`src/rtl/card_mem_pkg.sv`:
```
// rtl/card_mem_pkg.sv - card node word layout shared by the card memory blocks
package card_mem_pkg;

  localparam int NODE_W    = 32;
  localparam int ADDR_W    = 10;

  localparam int ALLOC_BIT = 31;
  localparam int VALUE_MSB = 30;
  localparam int VALUE_LSB = 27;
  localparam int SUIT_MSB  = 26;
  localparam int SUIT_LSB  = 25;
  localparam int NEXT_MSB  = 9;
  localparam int NEXT_LSB  = 0;

  localparam logic [ADDR_W-1:0] NULL_ADDR = 10'd0;
  localparam logic [NODE_W-1:0] FREE_WORD = 32'h0000_0000;

endpackage

```
`src/rtl/free_card_list.sv`:
```
// rtl/free_card_list.sv - walks a card list from head and frees every node
// optional FREE_CARD_LIST_DOUBLE_FREE_CHECK_EN aborts the walk on an already free node
import card_mem_pkg::*;

module free_card_list #(
  parameter int RAM_RD_LAT = 1,
  parameter int MAX_NODES  = 52
) (
  input  logic        clock,
  input  logic        reset,
  input  logic        enable,
  input  logic [9:0]  head,
  output logic        finished_freeing,
  output logic [5:0]  freed_count,
  output logic        err_double_free,
  output logic        err_overrun,
  output logic [9:0]  ram_address,
  output logic        ram_clock,
  output logic [31:0] ram_data,
  output logic        ram_wren,
  input  logic [31:0] ram_q
);

  typedef enum logic [2:0] {
    S_IDLE,
    S_READ,
    S_WAIT,
    S_CHECK,
    S_WRITE,
    S_NEXT,
    S_DONE
  } state_t;

  localparam logic [1:0] LAT_LOAD = 2'(RAM_RD_LAT);
  localparam logic [5:0] MAX_CNT  = 6'(MAX_NODES);

  state_t                state;
  logic [ADDR_W-1:0]     cur_addr;
  logic [ADDR_W-1:0]     next_addr;
  logic [1:0]            lat_cnt;
  logic                  en_prev;
  logic                  start_req;
  logic                  unused_q;

  assign ram_clock = clock;
  assign ram_data  = FREE_WORD;

`ifdef FREE_CARD_LIST_DOUBLE_FREE_CHECK_EN
  assign unused_q = ^ram_q[30:10];
`else
  assign unused_q = ^ram_q[31:10];
  assign err_double_free = 1'b0;
`endif

  // The address is presented on entry to READ, so READ plus WAIT span
  // exactly RAM_RD_LAT cycles before CHECK samples ram_q.
  always_ff @(posedge clock) begin
    if (reset) begin
      state            <= S_IDLE;
      finished_freeing <= 1'b0;
      freed_count      <= 6'd0;
      err_overrun      <= 1'b0;
`ifdef FREE_CARD_LIST_DOUBLE_FREE_CHECK_EN
      err_double_free  <= 1'b0;
`endif
      ram_wren         <= 1'b0;
      ram_address      <= NULL_ADDR;
      cur_addr         <= NULL_ADDR;
      next_addr        <= NULL_ADDR;
      lat_cnt          <= 2'd0;
      en_prev          <= 1'b1;
      start_req        <= 1'b0;
    end else begin
      en_prev   <= enable;
      start_req <= enable & ~en_prev;

      case (state)
        S_IDLE, S_DONE: begin
          if (start_req) begin
            freed_count      <= 6'd0;
            err_overrun      <= 1'b0;
`ifdef FREE_CARD_LIST_DOUBLE_FREE_CHECK_EN
            err_double_free  <= 1'b0;
`endif
            cur_addr         <= head;
            ram_address      <= head;
            lat_cnt          <= LAT_LOAD;
            if (head == NULL_ADDR) begin
              finished_freeing <= 1'b1;
              state            <= S_DONE;
            end else begin
              finished_freeing <= 1'b0;
              state            <= S_READ;
            end
          end
        end

        S_READ, S_WAIT: begin
          ram_address <= cur_addr;
          ram_wren    <= 1'b0;
          lat_cnt     <= lat_cnt - 2'd1;
          state       <= (lat_cnt == 2'd1) ? S_CHECK : S_WAIT;
        end

        S_CHECK: begin
          next_addr <= ram_q[NEXT_MSB:NEXT_LSB];
`ifdef FREE_CARD_LIST_DOUBLE_FREE_CHECK_EN
          if (!ram_q[ALLOC_BIT]) begin
            err_double_free  <= 1'b1;
            finished_freeing <= 1'b1;
            state            <= S_DONE;
          end else begin
            ram_wren <= 1'b1;
            state    <= S_WRITE;
          end
`else
          ram_wren <= 1'b1;
          state    <= S_WRITE;
`endif
        end

        S_WRITE: begin
          ram_wren    <= 1'b0;
          freed_count <= freed_count + 6'd1;
          state       <= S_NEXT;
        end

        S_NEXT: begin
          ram_wren <= 1'b0;
          if (next_addr == NULL_ADDR) begin
            finished_freeing <= 1'b1;
            state            <= S_DONE;
          end else if (freed_count == MAX_CNT) begin
            err_overrun      <= 1'b1;
            finished_freeing <= 1'b1;
            state            <= S_DONE;
          end else begin
            cur_addr    <= next_addr;
            ram_address <= next_addr;
            lat_cnt     <= LAT_LOAD;
            state       <= S_READ;
          end
        end

        default: state <= S_IDLE;
      endcase
    end
  end

endmodule

```
`config.mk`:
```
export PLATFORM = asap7
export DESIGN_NAME = free_card_list
export DESIGN_NICKNAME = d
export VERILOG_FILES = /design/src/rtl/card_mem_pkg.sv /design/src/rtl/free_card_list.sv
export SDC_FILE = /design/constraint.sdc
export NUM_CORES = 1
export LEC_CHECK = 0
export CORE_ASPECT_RATIO = 0.75
export CORE_MARGIN = 1
export CORE_UTILIZATION = 55
export CORNER = WC
export CTS_CLUSTER_SIZE = 30
export DETAILED_ROUTE_END_ITERATION = 16
export DONT_BUFFER_PORTS = 1
export GPL_TIMING_DRIVEN = 0
export PLACE_DENSITY_LB_ADDON = 0.1
export SKIP_CTS_REPAIR_TIMING = 1
export SKIP_LAST_GASP = 1
export SLEW_MARGIN = 20
export SYNTH_ARGS = -nofsm -noshare
export SYNTH_HDL_FRONTEND = slang
export SYNTH_SLANG_ARGS = --single-unit
```
`constraint.sdc`:
```
# times in ps, capacitances in fF
create_clock -name clock -period 440 [get_ports clock]
set_input_delay 22 -clock clock [delete_from_list [all_inputs] [get_ports clock]]
set_output_delay 22 -clock clock [all_outputs]
set_load 1 [all_outputs]
```
`asap7_excerpts/config.mk`:
```
# Some lines of asap7/config.mk
# A value set with ?= is a default, which the design's own settings replace.
export DONT_USE_CELLS          = *x1p*_ASAP7* *xp*_ASAP7*
export DONT_USE_CELLS          += SDF* ICG*
export IO_PLACER_H             ?= M4
export IO_PLACER_V             ?= M5
export MIN_ROUTING_LAYER       ?= M2
export MIN_CLK_ROUTING_LAYER   ?= M4
export MAX_ROUTING_LAYER       ?= M7
```
`asap7_excerpts/tech.lef`:
```
# Some lines of asap7/lef/asap7_tech_1x_201209.lef
LAYER M2
  TYPE ROUTING ;
  DIRECTION HORIZONTAL ;
  WIDTH 0.018 ;
  PITCH 0.045 0.036 ;
END M2
LAYER M3
  TYPE ROUTING ;
  DIRECTION VERTICAL ;
  PITCH 0.036 ;
  WIDTH 0.018 ;
END M3
LAYER M4
  TYPE ROUTING ;
  DIRECTION HORIZONTAL ;
  PITCH 0.048 ;
  WIDTH 0.024 ;
END M4
LAYER M5
  TYPE ROUTING ;
  DIRECTION VERTICAL ;
  PITCH 0.048 ;
  WIDTH 0.024 ;
END M5
LAYER M6
  TYPE ROUTING ;
  DIRECTION HORIZONTAL ;
  PITCH 0.064 ;
  WIDTH 0.032 ;
END M6
LAYER M7
  TYPE ROUTING ;
  DIRECTION VERTICAL ;
  PITCH 0.064 ;
  WIDTH 0.032 ;
  TYPE ROUTING ;
  DIRECTION VERTICAL ;
END M7
# Some lines of asap7/lef/asap7sc7p5t_28_R_1x_220121a.lef
SITE asap7sc7p5t
  CLASS CORE ;
  SIZE 0.054 BY 0.270 ;
END asap7sc7p5t
```
`asap7_excerpts/setRC.tcl`:
```
# Some lines of asap7/setRC.tcl
# Resistance in kohm and capacitance in fF, per um of wire. Final timing uses extracted values instead.
set_layer_rc -layer M2 -resistance 4.62311E-02 -capacitance 1.84542E-01
set_layer_rc -layer M3 -resistance 3.63251E-02 -capacitance 1.53955E-01
set_layer_rc -layer M4 -resistance 2.03083E-02 -capacitance 1.89434E-01
set_layer_rc -layer M5 -resistance 1.93005E-02 -capacitance 1.71593E-01
set_layer_rc -layer M6 -resistance 1.18619E-02 -capacitance 1.76146E-01
set_layer_rc -layer M7 -resistance 1.25311E-02 -capacitance 1.47030E-01
set_wire_rc -signal -resistance 3.23151E-02 -capacitance 1.73323E-01
set_wire_rc -clock -resistance 5.13971E-02 -capacitance 1.44549E-01
```
`asap7_excerpts/cells.lib`:
```
/* An excerpt, not the whole library; the values are those that the flow read. It holds, for a
   selection of cell families, the type with the most instances after synthesis (run 1). Units and
   nominal conditions, the same in each file, are given once. Other cells, attributes and tables are
   omitted. */
/* asap7/lib/NLDM/asap7sc7p5t_INVBUF_RVT_SS_nldm_220122.lib.gz */
library (asap7sc7p5t_INVBUF_RVT_SS_nldm_211120) {
  delay_model : table_lookup;
  capacitive_load_unit (1,ff);
  leakage_power_unit : "1pW";
  time_unit : "1ps";
  voltage_unit : "1V";
  nom_temperature : 100;
  nom_voltage : 0.63;
  operating_conditions (PVT_0P63V_100C) {
    process : 1;
    temperature : 100;
    voltage : 0.63;
  }
  cell (BUFx2_ASAP7_75t_R) {
    area : 0.0729;
    leakage_power () {
      value : 1885.9;
    }
    pin (Y) {
      direction : output;
      function : "A";
      max_capacitance : 92.16;
    }
    pin (A) {
      direction : input;
      capacitance : 0.5065;
    }
  }
  cell (INVx1_ASAP7_75t_R) {
    area : 0.04374;
    leakage_power () {
      value : 707.158;
    }
    pin (Y) {
      direction : output;
      function : "!A";
      max_capacitance : 46.08;
    }
    pin (A) {
      direction : input;
      capacitance : 0.578766;
    }
  }
}
/* asap7/lib/NLDM/asap7sc7p5t_SEQ_RVT_SS_nldm_220123.lib */
library (asap7sc7p5t_SEQ_RVT_SS_nldm_220123) {
  cell (DFFHQNx1_ASAP7_75t_R) {
    area : 0.2916;
    leakage_power () {
      value : 3148.24;
    }
    pin (QN) {
      direction : output;
      function : "IQN";
      max_capacitance : 46.08;
    }
    pin (CLK) {
      direction : input;
      capacitance : 0.446638;
    }
    pin (D) {
      direction : input;
      capacitance : 0.524726;
    }
    ff (IQN,IQNN) {
      clocked_on : "CLK";
      next_state : "!D";
    }
  }
}
/* asap7/lib/NLDM/asap7sc7p5t_SIMPLE_RVT_SS_nldm_211120.lib.gz */
library (asap7sc7p5t_SIMPLE_RVT_SS_nldm_211120) {
  cell (NAND2x1_ASAP7_75t_R) {
    area : 0.08748;
    leakage_power () {
      value : 1019.9;
    }
    pin (Y) {
      direction : output;
      function : "(!A) + (!B)";
      max_capacitance : 46.08;
    }
    pin (A) {
      direction : input;
      capacitance : 0.924899;
    }
    pin (B) {
      direction : input;
      capacitance : 0.924444;
    }
  }
}
```
# Yosys cells after proc, flatten, opt, wreduce, memory -nomap -nowiden
# Cells that the tools add are included.
op_classes:
  n_addsub: 2
  eq_ne: 13
  mux: 26
  bitwise_logic: 2
  n_reduce_logical: 15
ops:
  columns: ["cell", "count"]
  rows:
  - ["10-bit 2-to-1 mux", 3]
  - ["10-bit case mux with 3 select lines", 1]
  - ["10-bit logical NOT", 2]
  - ["10-bit case mux with 2 select lines", 1]
  - ["3-bit case mux with 5 select lines", 1]
  - ["3-bit 2-to-1 mux", 4]
  - ["6-bit case mux with 2 select lines", 1]
  - ["4-bit AND reduction", 3]
  - ["3-bit == test, second input constant", 3]
  - ["2-bit != test, second input constant", 4]
  - ["1-bit 2-to-1 mux", 7]
  - ["6-bit by 1-bit adder with 6-bit output, second input constant", 1]
  - ["3-bit by 2-bit == test with 1-bit output, second input constant", 2]
  - ["6-bit == test, second input constant", 1]
  - ["2-bit 2-to-1 mux", 3]
  - ["6-bit 2-to-1 mux", 1]
  - ["1-bit case mux with 2 select lines", 3]
  - ["2-bit case mux with 3 select lines", 1]
  - ["2-bit nonzero test", 3]
  - ["2-bit OR reduction", 2]
  - ["4-bit OR reduction", 1]
  - ["3-bit by 1-bit == test with 1-bit output, second input constant", 1]
  - ["3-bit logical NOT", 1]
  - ["3-bit != test, second input constant", 1]
  - ["7 further kinds", 7]
totals:
  register_bits: 46
  inputBits: 45
  out_inout_bits: 53
  elab_cells: 69

# Longest topological paths before layout
# Gate-level depths: netlist (run 1).
depth:
  depth_word: 4
  mapped_depth: 8
  ltp_nobuf: 5

# Cells and area after synthesis (run 1), for the excerpt's cell types
synth_cells_by_type:
  columns: ["lib_cell", "count", "area_um2"]
  rows:
  - ["BUFx2", 61, 4.447]
  - ["DFFHQNx1", 46, 13.414]
  - ["INVx1", 30, 1.312]
  - ["NAND2x1", 27, 2.362]
  - ["types not in the excerpt (31)", 205, 22.759]
  - ["total", 369, 44.294]

==> metrics, run 1 <==
number of DRC markers after the initial detailed-route iteration 104; synthesis-to-layout area growth 21.89%; cell taking the most area after synthesis DFFHQNx1; slowest library cell on the worst path DFFHQNx1; ranking of synthesized cells by area DFFHQNx1, BUFx2, OA211x2; die height 9.772 microns; Finish-stage setup viols 0; Power per Cell Area ~9600 mW/mm^2; actual slew at the worst max-slew pin about 160 ps; summed area of non-filler cells in the final layout between 50 and 60 sq um; area of the die 120.8 sq um; cell internal pwr about 340 uW; critical path fanouts, max 10; non-filler cells in the finished layout around 540; final routed wire length divided by cell count about 2.0 microns; fraction of synthesized cell area taken by the top area cell type 0.3028; Placed Cells incl. Taps 457; cell family with most CP delay buffers and inverters; clock transition at the register clock pins on the worst setup and hold paths after CTS slightly below 70 ps; final antenna diode count 0; list of most frequent post-synthesis cells BUFx2, DFFHQNx1, INVx1; # DRC 0; fraction of synthesis flops using an asynchronous set or reset pin 0; Worst Setup End Kind register; final net count 529; Hold Fails Final Rpt 0; CP required approximately 530 ps; area of the multi-input gates ~23 sq um; Post-Route Skew between 8 and 9 ps; vias after detailed routing 3692; CTS tree built; outcome finished clean; Antenna Violating Nets Remaining 0; number of maximum-capacitance constraint violations 0; part of the total power dissipated in the clock network 0.155; last weighted congestion value of the routability-driven placer about 0.58; share of layout cells above drive strength 1 0.5113; count of buffer and inverter cells on the critical path 3; total design power roughly 520 uW; Slew headroom 0.4997; width of the die 12.36 microns; GRT Residual Overflow 0; cell count after synthesis ~370; Port Buffers 0; number of search-and-repair iterations in the first detailed-routing pass 4; most common cell in the netlist BUFx2; Starting Density 0.5681; number of global-route vias before repair just under 3000; portion of the post-synthesis area used by sequential elements 0.3028; global-route wire length before repair 1477 microns; combined area of all synthesized cells 44.29 sq um; share of total power in combinational logic 0.542; cell area reported after detailed placement between 40 and 50 sq um; global router's overall resource usage 0.09790; M3 routing resource usage after global routing 0.1684; fill cell count between 400 and 500; Primary FF master, synth DFFHQNx1; path category of the worst min-delay check input pin to register; Clock Latency Late Sink 109 ps; synthesis warning total 1; via density per instance about 6.8; Synth Area per Inst 0.1200 sq um; switching power share of the total 0.3530; data arrival time of the critical path between 500 and 600 ps; crit-path cells BUFx6f, XNOR2x2, AND2x2, NAND2x1, BUFx2, OA211x2, AOI211x1, BUFx2; Detailed Route WL 1056 microns; kind of start point of the critical path register; pin count of the biggest net entering global routing 15; reported leakage power 0.7308 uW; cell occurring most often along the worst timing path BUFx2; Top Ports 98; area occupied by registers ~13 sq um; Placeable Area approximately 78 sq um; category of the most critical setup path register to register; routed wire length on M3 459 microns; Detail Route M4 WL around 150 microns; Tcrit/Tclk final 0.9900; peak ir drop on the vdd network between 4 and 5 mV; M4 track demand over resource 0.04841; min Tclk post-route 435.6 ps; global routing M2 resource utilization 0.2352; number of distinct standard cells referenced by the synthesized netlist 35; flop and latch count out of synthesis between 40 and 50; total number of placement rows 28; estimated wirelength of the detail-placed design 737.6 microns; final slew viol count 0; largest incremental delay on the critical path between 90 and 100 ps; busiest grt layer M2; wl on M2 410 microns; switching power total 183.4 uW; Max Freq roughly 2300 MHz; sequential power share 0.303
==> cell usage in the layout (no fill, tap or decap), drive strengths merged, types with 2 or more instances in the layout <==
cell type,count
OR3,6
OR4,6
BUF,156
AND2,16
NOR2,10
TIELO,33
OA211,25
OR5,8
INV,33
OAI21,10
AND4,5
MAJ,2
OA21,19
XNOR2,3
OA31,2
AOI22,2
NAND2,27
AO222,8
AND3,19
AOI211,11
DFFHQN,46
OR2,10
AOI21,2
AO21,22
==> flip-flops by register name (all words and copies together), names as in the netlist <==
name	cells
cur_addr	10
next_addr	10
ram_address	10
freed_count	6
state	3
lat_cnt	2
en_prev	1
err_overrun	1
finished_freeing	1
ram_wren	1
start_req	1
==> per-layer routing <==
layer / vias to the layer above / share of wire
M1: 1444 / -
M2: 1900 / 0.39
M3: 294 / 0.43
M4: 54 / 0.14
M5: 0 / 0.033
M6: 0 / 0
M7: - / 0
==> cell families after synthesis <==
family | count (synthesis) | share of synthesized area
other cells | 1 | 0.0009875
fa+ha+maj | 2 | 0.005925
simple gates | 108 | 0.2268
buf+inv | 105 | 0.1662
compound gates | 103 | 0.2828
flops | 46 | 0.3028
xor+xnor | 4 | 0.01448
==> power groups by stage <==
| stage | registers (uW) | logic [uW] | clock network (uW) |
|---|---|---|---|
| 3_3_place_gp | 162 | 263 | 2.72 |
| 4_1_cts | 157 | 265 | 80.1 |
| 3_5_place_dp | 162 | 264 | 2.72 |
| 2_1_floorplan | 159 | 238 | 2.72 |
| 6_report | 157 | 282 | 80.4 |
| 5_1_grt | 159 | 293 | 83.6 |
==> final timing paths <==
check | startpoint | end | slack (ps) | depth (start not counted)
setup / recovery | state[2] | cur_addr[8] | 4 | 8
hold / removal | head[9] | ram_address[9] | 3 | 5
setup reg to reg | state[2] | cur_addr[8] | 4 | 8
hold reg to reg | ram_address[6] | ram_address[6] | 99 | 2
==> worst min-delay path: cells and delay by family <==
family | cells | cell delay (ps)
buffers and inverters | 2 | 42
AO/OA/AOI/OAI | 2 | 48
AND/OR/NAND/NOR | 1 | 31
==> layout make-up <==
type | count | share of cell area
Clock buffer | 11 | 0.02484
Tie cell | 33 | 0.02674
Timing Repair Buffer | 73 | 0.09857
Inverter | 33 | 0.02809
Buffer | 72 | 0.1083
Tap cell | 56 | 0.03025
Sequential cell | 46 | 0.2484
Multi-Input combinational cell | 217 | 0.4348
==> per-stage QoR <==
step                      hold slack [ps]  setup WS [ps]  setup TNS [ps]  utilization
after global routing               0.2860         -1.197          -1.197       0.6924
after global placement              26.21          27.97               0       0.6070
after detailed placement            27.01          28.15               0       0.6070
after floorplan                     25.91          53.57               0            -
after CTS                          -101.2          13.19               0       0.6242
final                               3.350          4.417               0       0.6924
Power figures use the tool's default switching activity.
==> inputs of run 2 (changes only) <==
--- a/config.mk
+++ b/config.mk
@@ -13,6 +13,7 @@
 export DETAILED_ROUTE_END_ITERATION = 16
 export DONT_BUFFER_PORTS = 1
 export GPL_TIMING_DRIVEN = 0
+export HOLD_SLACK_MARGIN = 12.0
 export PLACE_DENSITY_LB_ADDON = 0.1
 export SKIP_CTS_REPAIR_TIMING = 1
 export SKIP_LAST_GASP = 1
==> run 2 against run 1 <==
Effect of this change: via count up 1.2%; sequential power about the same; die area unchanged; sequential share of layout area down 0.20 points; first-iteration DRC count up 4.8%; hold slack better by 13 ps; highest routed layer unchanged; core utilization up 0.56 points; largest power group unchanged; final cell count up 1.1%; clock skew down 0.17 ps.
==> metrics, run 2 (synthesis results as in run 1) <==
Max Freq 2303 MHz (+0.30%); Detailed Route WL 1065 microns (+0.85%); number of global-route vias before repair 2918 (unchanged); share of layout cells above drive strength 1 0.5173 (+0.005971); outcome finished clean; largest registers cur_addr x10, next_addr x10, ram_address x10; Finish-stage setup viols 0 (unchanged); # DRC 0 (unchanged); Tcrit/Tclk final 0.9870 (-0.002920); global-route wire length before repair 1477 microns (unchanged); estimated wirelength of the detail-placed design 737.6 microns (unchanged); global router's overall resource usage 0.09790 (unchanged); CP required 530 ps (about the same); clock transition at the register clock pins on the worst setup and hold paths after CTS 70 ps (+2 ps); cell internal pwr 335.9 uW (+0.16%); number of search-and-repair iterations in the first detailed-routing pass 5 (+1); commonest cells after routing, fill and taps aside BUFx2, DFFHQNx1, TIELOx1; switching power total 184.2 uW (+0.47%); number of DRC markers after the initial detailed-route iteration 109 (+4.8%); Antenna Violating Nets Remaining 0 (unchanged); Worst R2R Start state[0]; Hold Fails Final Rpt 0 (unchanged); switching power share of the total 0.3537 (+0.0006861); Max Used Layer M5; source of the critical timing path state[0]; end-of-flow core utilization 0.6980 (+0.005610); via density per instance 6.828 (about the same); Detail Route M4 WL 138 microns (-8.0%); worst reg2reg path endpoint ram_address[8]; Starting Density 0.5681 (unchanged); GRT Residual Overflow 0 (unchanged); final antenna diode count 0 (unchanged); path category of the worst min-delay check input pin to register; area of the die 120.8 sq um (unchanged); Top Ports 98 (unchanged); part of the total power dissipated in the clock network 0.155 (about the same); kind of start point of the critical path register; critical path fanouts, max 10 (unchanged); Power per Cell Area 9569 mW/mm^2 (-0.53%); Worst Setup End Kind register; peak ir drop on the vdd network 4.116 mV (-0.28%); routed wire length on M3 469 microns (+2.2%); category of the most critical setup path register to register; register-to-register setup slack 6 ps (about the same); final net count 535 (+1.1%); min Tclk post-route 434.3 ps (-1.285 ps); reported leakage power 0.7365 uW (+0.77%); Port Buffers 0 (unchanged); sequential power share 0.302 (about the same); synthesis-to-layout area growth 22.88%; Clock Latency Late Sink 109 ps (about the same); Post-Route Skew 8.666 ps (-0.1661 ps); summed area of non-filler cells in the final layout 54.43 sq um (+0.81%); actual slew at the worst max-slew pin 161.8 ps (+1.700 ps); final routed wire length divided by cell count 1.947 microns (-0.25%); last weighted congestion value of the routability-driven placer 0.5776 (unchanged); fill cell count 443 (-2.4%); number of cell instances on the worst register-to-register path 7 (-1); Critical path destination ram_address[8]; width of the die 12.36 microns (unchanged); CTS tree built; leading cell type in the layout, fill and taps excluded BUFx2; wl on M2 416 microns (+1.5%); data arrival time of the critical path 524 ps (about the same); cell area reported after detailed placement 47.33 sq um (unchanged); total number of placement rows 28 (unchanged); share of total power in combinational logic 0.543 (about the same); number of maximum-capacitance constraint violations 0 (unchanged); pin count of the biggest net entering global routing 15 (unchanged); final slew viol count 0 (unchanged); Slew headroom 0.4944 (-0.005311); Placeable Area 77.97 sq um (unchanged); vias after detailed routing 3735 (+1.2%); die height 9.772 microns (unchanged)
==> run 2: cell type report <==
cell class / count / area, sq um / share of cell area
Sequential cell: 46 / 13.41 / 0.2465
Inverter: 33 / 1.516 / 0.02786
Buffer: 72 / 5.847 / 0.1074
Tap cell: 56 / 1.633 / 0.03000
Multi-Input combinational cell: 217 / 23.47 / 0.4313
Timing Repair Buffer: 79 / 5.759 / 0.1058
Tie cell: 33 / 1.443 / 0.02652
Clock buffer: 11 / 1.341 / 0.02465
==> run 2: stage by stage <==
stage | total power (uW) | std cells | hold slack (ps) | setup TNS [ps] | worst slack [ps]
floorplan | 399.5 | 401 | 25.91 | 0 | 53.57
global route | 536.4 | 547 | 11.68 | -1.197 | -1.197
detailed placement | 428.8 | 457 | 27.01 | 0 | 28.15
global placement | 427.5 | 457 | 26.21 | 0 | 27.97
CTS | 502.2 | 468 | -101.2 | 0 | 13.19
finish | 520.8 | 547 | 15.93 | 0 | 5.702
==> run 2: worst min path at each step <==
stage / startpoint / to / slack [ps] / cells past startpoint
after floorplan: enable / start_req / 26 / 1
after global placement: enable / start_req / 26 / 1
after detailed placement: enable / start_req / 27 / 1
after CTS: enable / start_req / -101 / 1
after global routing: reset / state[0] / 12 / 5
final: reset / state[0] / 16 / 5
==> run 2: power by group through the flow <==
stage          logic (uW)  registers, uW  clock network [uW]
5_1_grt               294            159                83.6
3_3_place_gp          263            162                2.72
2_1_floorplan         238            159                2.72
6_report              283            157                80.6
4_1_cts               265            157                80.1
3_5_place_dp          264            162                2.72
==> run 2: metal layers <==
layer | global-route usage | vias up
M3 | 0.1684 | 293
M5 | 0.03191 | 0
M4 | 0.04841 | 58
M6 | 0 | 0
M1 | - | 1456
M7 | 0 | -
M2 | 0.2352 | 1928
==> run 2: worst max-delay path, stage by stage (launching register included) <==
cell and delay, ps:
DFFHQNx1 94, BUFx6f 41, INVx2 28, AND3x1 43, BUFx3 42, AND5x2 83, OA31x2 56, AO21x2 23
==> inputs of run 3 (changes only) <==
--- a/config.mk
+++ b/config.mk
@@ -5,6 +5,7 @@
 export SDC_FILE = /design/constraint.sdc
 export NUM_CORES = 1
 export LEC_CHECK = 0
+export ABC_AREA = 1
 export CORE_ASPECT_RATIO = 0.75
 export CORE_MARGIN = 1
 export CORE_UTILIZATION = 55
==> run 3 against run 2 <==
Effect of this change: first-iteration DRC count fell by 74%; clock power is 16% lower; via count is 7.1% lower; flip-flop and latch count unchanged; critical path depth rose by 1; largest cell class unchanged; non-clock buffer count decreased by 4; count of clock-buffer cells in the layout fell by 1; synthesized cell count is 6.0% higher; highest routed layer unchanged; core utilization increased by 1.5 points.
==> metrics, run 3 <==
peak ir drop on the vdd network 3.877 mV (-5.8%); number of cells traversed by the worst hold path 5 (unchanged); unrepaired setup endpoints after global routing no; number of cell instances on the worst register-to-register path 8 (+1); number of global-route vias before repair 2775 (-4.9%); CP required 529 ps (about the same); M4 track demand over resource 0.04437 (-0.004044); kind of start point of the critical path register; pin count of the biggest net entering global routing 15 (unchanged); worst reg2reg path endpoint cur_addr[1]; final antenna diode count 0 (unchanged); cell taking the most area after synthesis DFFHQNx1; flop and latch count out of synthesis 46 (unchanged); Primary FF master, synth DFFHQNx1; total design power 425.2 uW (-18%); path category of the worst min-delay check input pin to register; largest registers cur_addr x10, next_addr x10, ram_address x10; Hold Fails Final Rpt 0 (unchanged); share of layout cells above drive strength 1 0.4023 (-0.1151); outcome finished clean; list of most frequent post-synthesis cells NAND2x1, INVx1, DFFHQNx1; final routed wire length divided by cell count 1.609 microns (-17%); M3 routing resource usage after global routing 0.1488 (-0.01963); Antenna Violating Nets Remaining 0 (unchanged); via density per instance 5.900 (-14%); Finish-stage setup viols 0 (unchanged); Hold Path Sink lat_cnt[1]; die height 9.747 microns (-0.26%); # DRC 0 (unchanged); fraction of synthesis flops using an asynchronous set or reset pin 0 (unchanged); Clock Latency Late Sink 111 ps (+2 ps); estimated wirelength of the detail-placed design 668.8 microns (-9.3%); number of DRC markers after the initial detailed-route iteration 28 (-74%); global-route wire length before repair 1312 microns (-11%); synthesis warning total 1 (unchanged); most common cell in the netlist NAND2x1; GRT Residual Overflow 0 (unchanged); Tcrit/Tclk final 0.9627 (-0.02434); global routing M2 resource utilization 0.2029 (-0.03231); Power per Cell Area 7687 mW/mm^2 (-20%); Max Freq 2361 MHz (+2.5%); clock transition at the register clock pins on the worst setup and hold paths after CTS 66 ps (-4 ps); synthesis-to-layout area growth 25.67%; last weighted congestion value of the routability-driven placer 0.5322 (-7.9%); Worst R2R Start state[1]; final slew viol count 0 (unchanged); commonest cells after routing, fill and taps aside BUFx2, NAND2x1, INVx1; Top Ports 98 (unchanged); number of search-and-repair iterations in the first detailed-routing pass 4 (-1); Worst Setup End Kind register; Placeable Area 77.57 sq um (-0.52%); Slew headroom 0.6765 (+0.1822); busiest grt layer M2; leading cell type in the layout, fill and taps excluded BUFx2; portion of the post-synthesis area used by sequential elements 0.3047 (+0.001906); vias after detailed routing 3469 (-7.1%); global router's overall resource usage 0.08758 (-0.01032); number of distinct standard cells referenced by the synthesized netlist 24 (-31%); cell count after synthesis 391 (+6.0%); Post-Route Skew 9.161 ps (+0.4957 ps); combined area of all synthesized cells 44.02 sq um (-0.63%); origin of the worst min-delay path reset; width of the die 12.33 microns (-0.27%); number of maximum-capacitance constraint violations 0 (unchanged); CTS tree built; Sum Neg Setup Slack 0 ps (unchanged); reported leakage power 0.7199 uW (-2.3%); data arrival time of the critical path 513 ps (-11 ps); min Tclk post-route 423.6 ps (-10.71 ps); fraction of synthesized cell area taken by the top area cell type 0.3047 (+0.001906); category of the most critical setup path register to register; actual slew at the worst max-slew pin 103.5 ps (-58.29 ps); total number of placement rows 28 (unchanged); Detailed Route WL 946 microns (-11%); ranking of synthesized cells by area DFFHQNx1, NAND2x1, AOI21x1; final net count 576 (+7.7%); critical path fanouts, max 10 (unchanged); Starting Density 0.5675 (-0.0005831); Port Buffers 0 (unchanged); Synth Area per Inst 0.1126 sq um (-6.2%); register-to-register setup slack 16 ps (+11 ps); area of the die 120.2 sq um (-0.52%)
run 3: cell count changes after synthesis, sizes merged, moves of 8 or more:
cell    delta
NAND2     +47
AOI21     +35
INV       +28
OA211     -25
BUF       -23
AND3      -14
NOR2      +14
AO21      -10
AOI211    -10
NAND3      +9
OR2        -9
AO222      -8
OR5        -8
run 3: layout make-up:
| type | count | area [sq um] |
|---|---|---|
| buffer | 49 | 3.791 |
| clock buffer | 10 | 0.9914 |
| clock inverter | 1 | 0.07290 |
| fill | 419 | 22.25 |
| inverter | 61 | 2.785 |
| multi-input combinational | 234 | 24.04 |
| sequential | 46 | 13.41 |
| tap | 56 | 1.633 |
| tie | 33 | 1.443 |
| timing repair buffer | 98 | 7.144 |
run 3: through the flow:
step / cells / cell area (sq um) / hold WS, ps / utilization / worst slack (ps)
finish: 588 / 55.32 / 20.25 / 0.7132 / 16.41
global route: 588 / 55.32 / 19.38 / 0.7132 / 4.781
CTS: 490 / 48.11 / -102.0 / 0.6203 / 3.451
detailed placement: 479 / 47.05 / 28.07 / 0.6066 / 17.32
global placement: 479 / 47.05 / 27.12 / 0.6066 / 16.69
floorplan: 423 / 45.42 / 26.99 / - / 50.46
run 3: where the power goes:
| part | switching, uW | total (uW) | internal [uW] | leakage [uW] |
|---|---|---|---|---|
| combinational | 135 | 219 | 83.3 | 0.582 |
| sequential | 10.5 | 139 | 129 | 0.120 |
| clock | 35.4 | 67.4 | 32.0 | 0.0180 |
| total | 181 | 425 | 244 | 0.720 |
run 3: worst max-delay path by stage:
stage | startpoint | to | depth (start not counted)
floorplan | state[2] | lat_cnt[0] | 8
global placement | state[2] | ram_address[1] | 8
global route | state[1] | ram_address[8] | 8
CTS | state[2] | ram_address[4] | 9
finish | state[1] | cur_addr[1] | 8
detailed placement | state[2] | lat_cnt[0] | 8
run 3: cell families after synthesis:
| kind of cell | count (synthesis) | synth area share |
|---|---|---|
| and+or+nand+nor | 133 | 0.2862 |
| AOI/OAI and AO/OA | 100 | 0.2564 |
| xor gates and xnor gates | 1 | 0.003644 |
| buffers and inverters | 110 | 0.1481 |
| DFF | 46 | 0.3047 |
| other | 1 | 0.0009937 |
run 3: metal layers:
layer,part of all wire,wire [microns]
M3,0.46,433
M7,0,0
M2,0.39,371
M6,0,0
M4,0.11,102
M5,0.040,38
run 3: worst max-delay path, stage by stage (launching register included):
cell      delay (ps)
DFFHQNx1         123
OAI21x1           66
NOR2x2            49
NAND2x2           38
INVx2             22
AOI21x1           24
BUFx6f            40
NAND2x1           19
AOI21x1           19
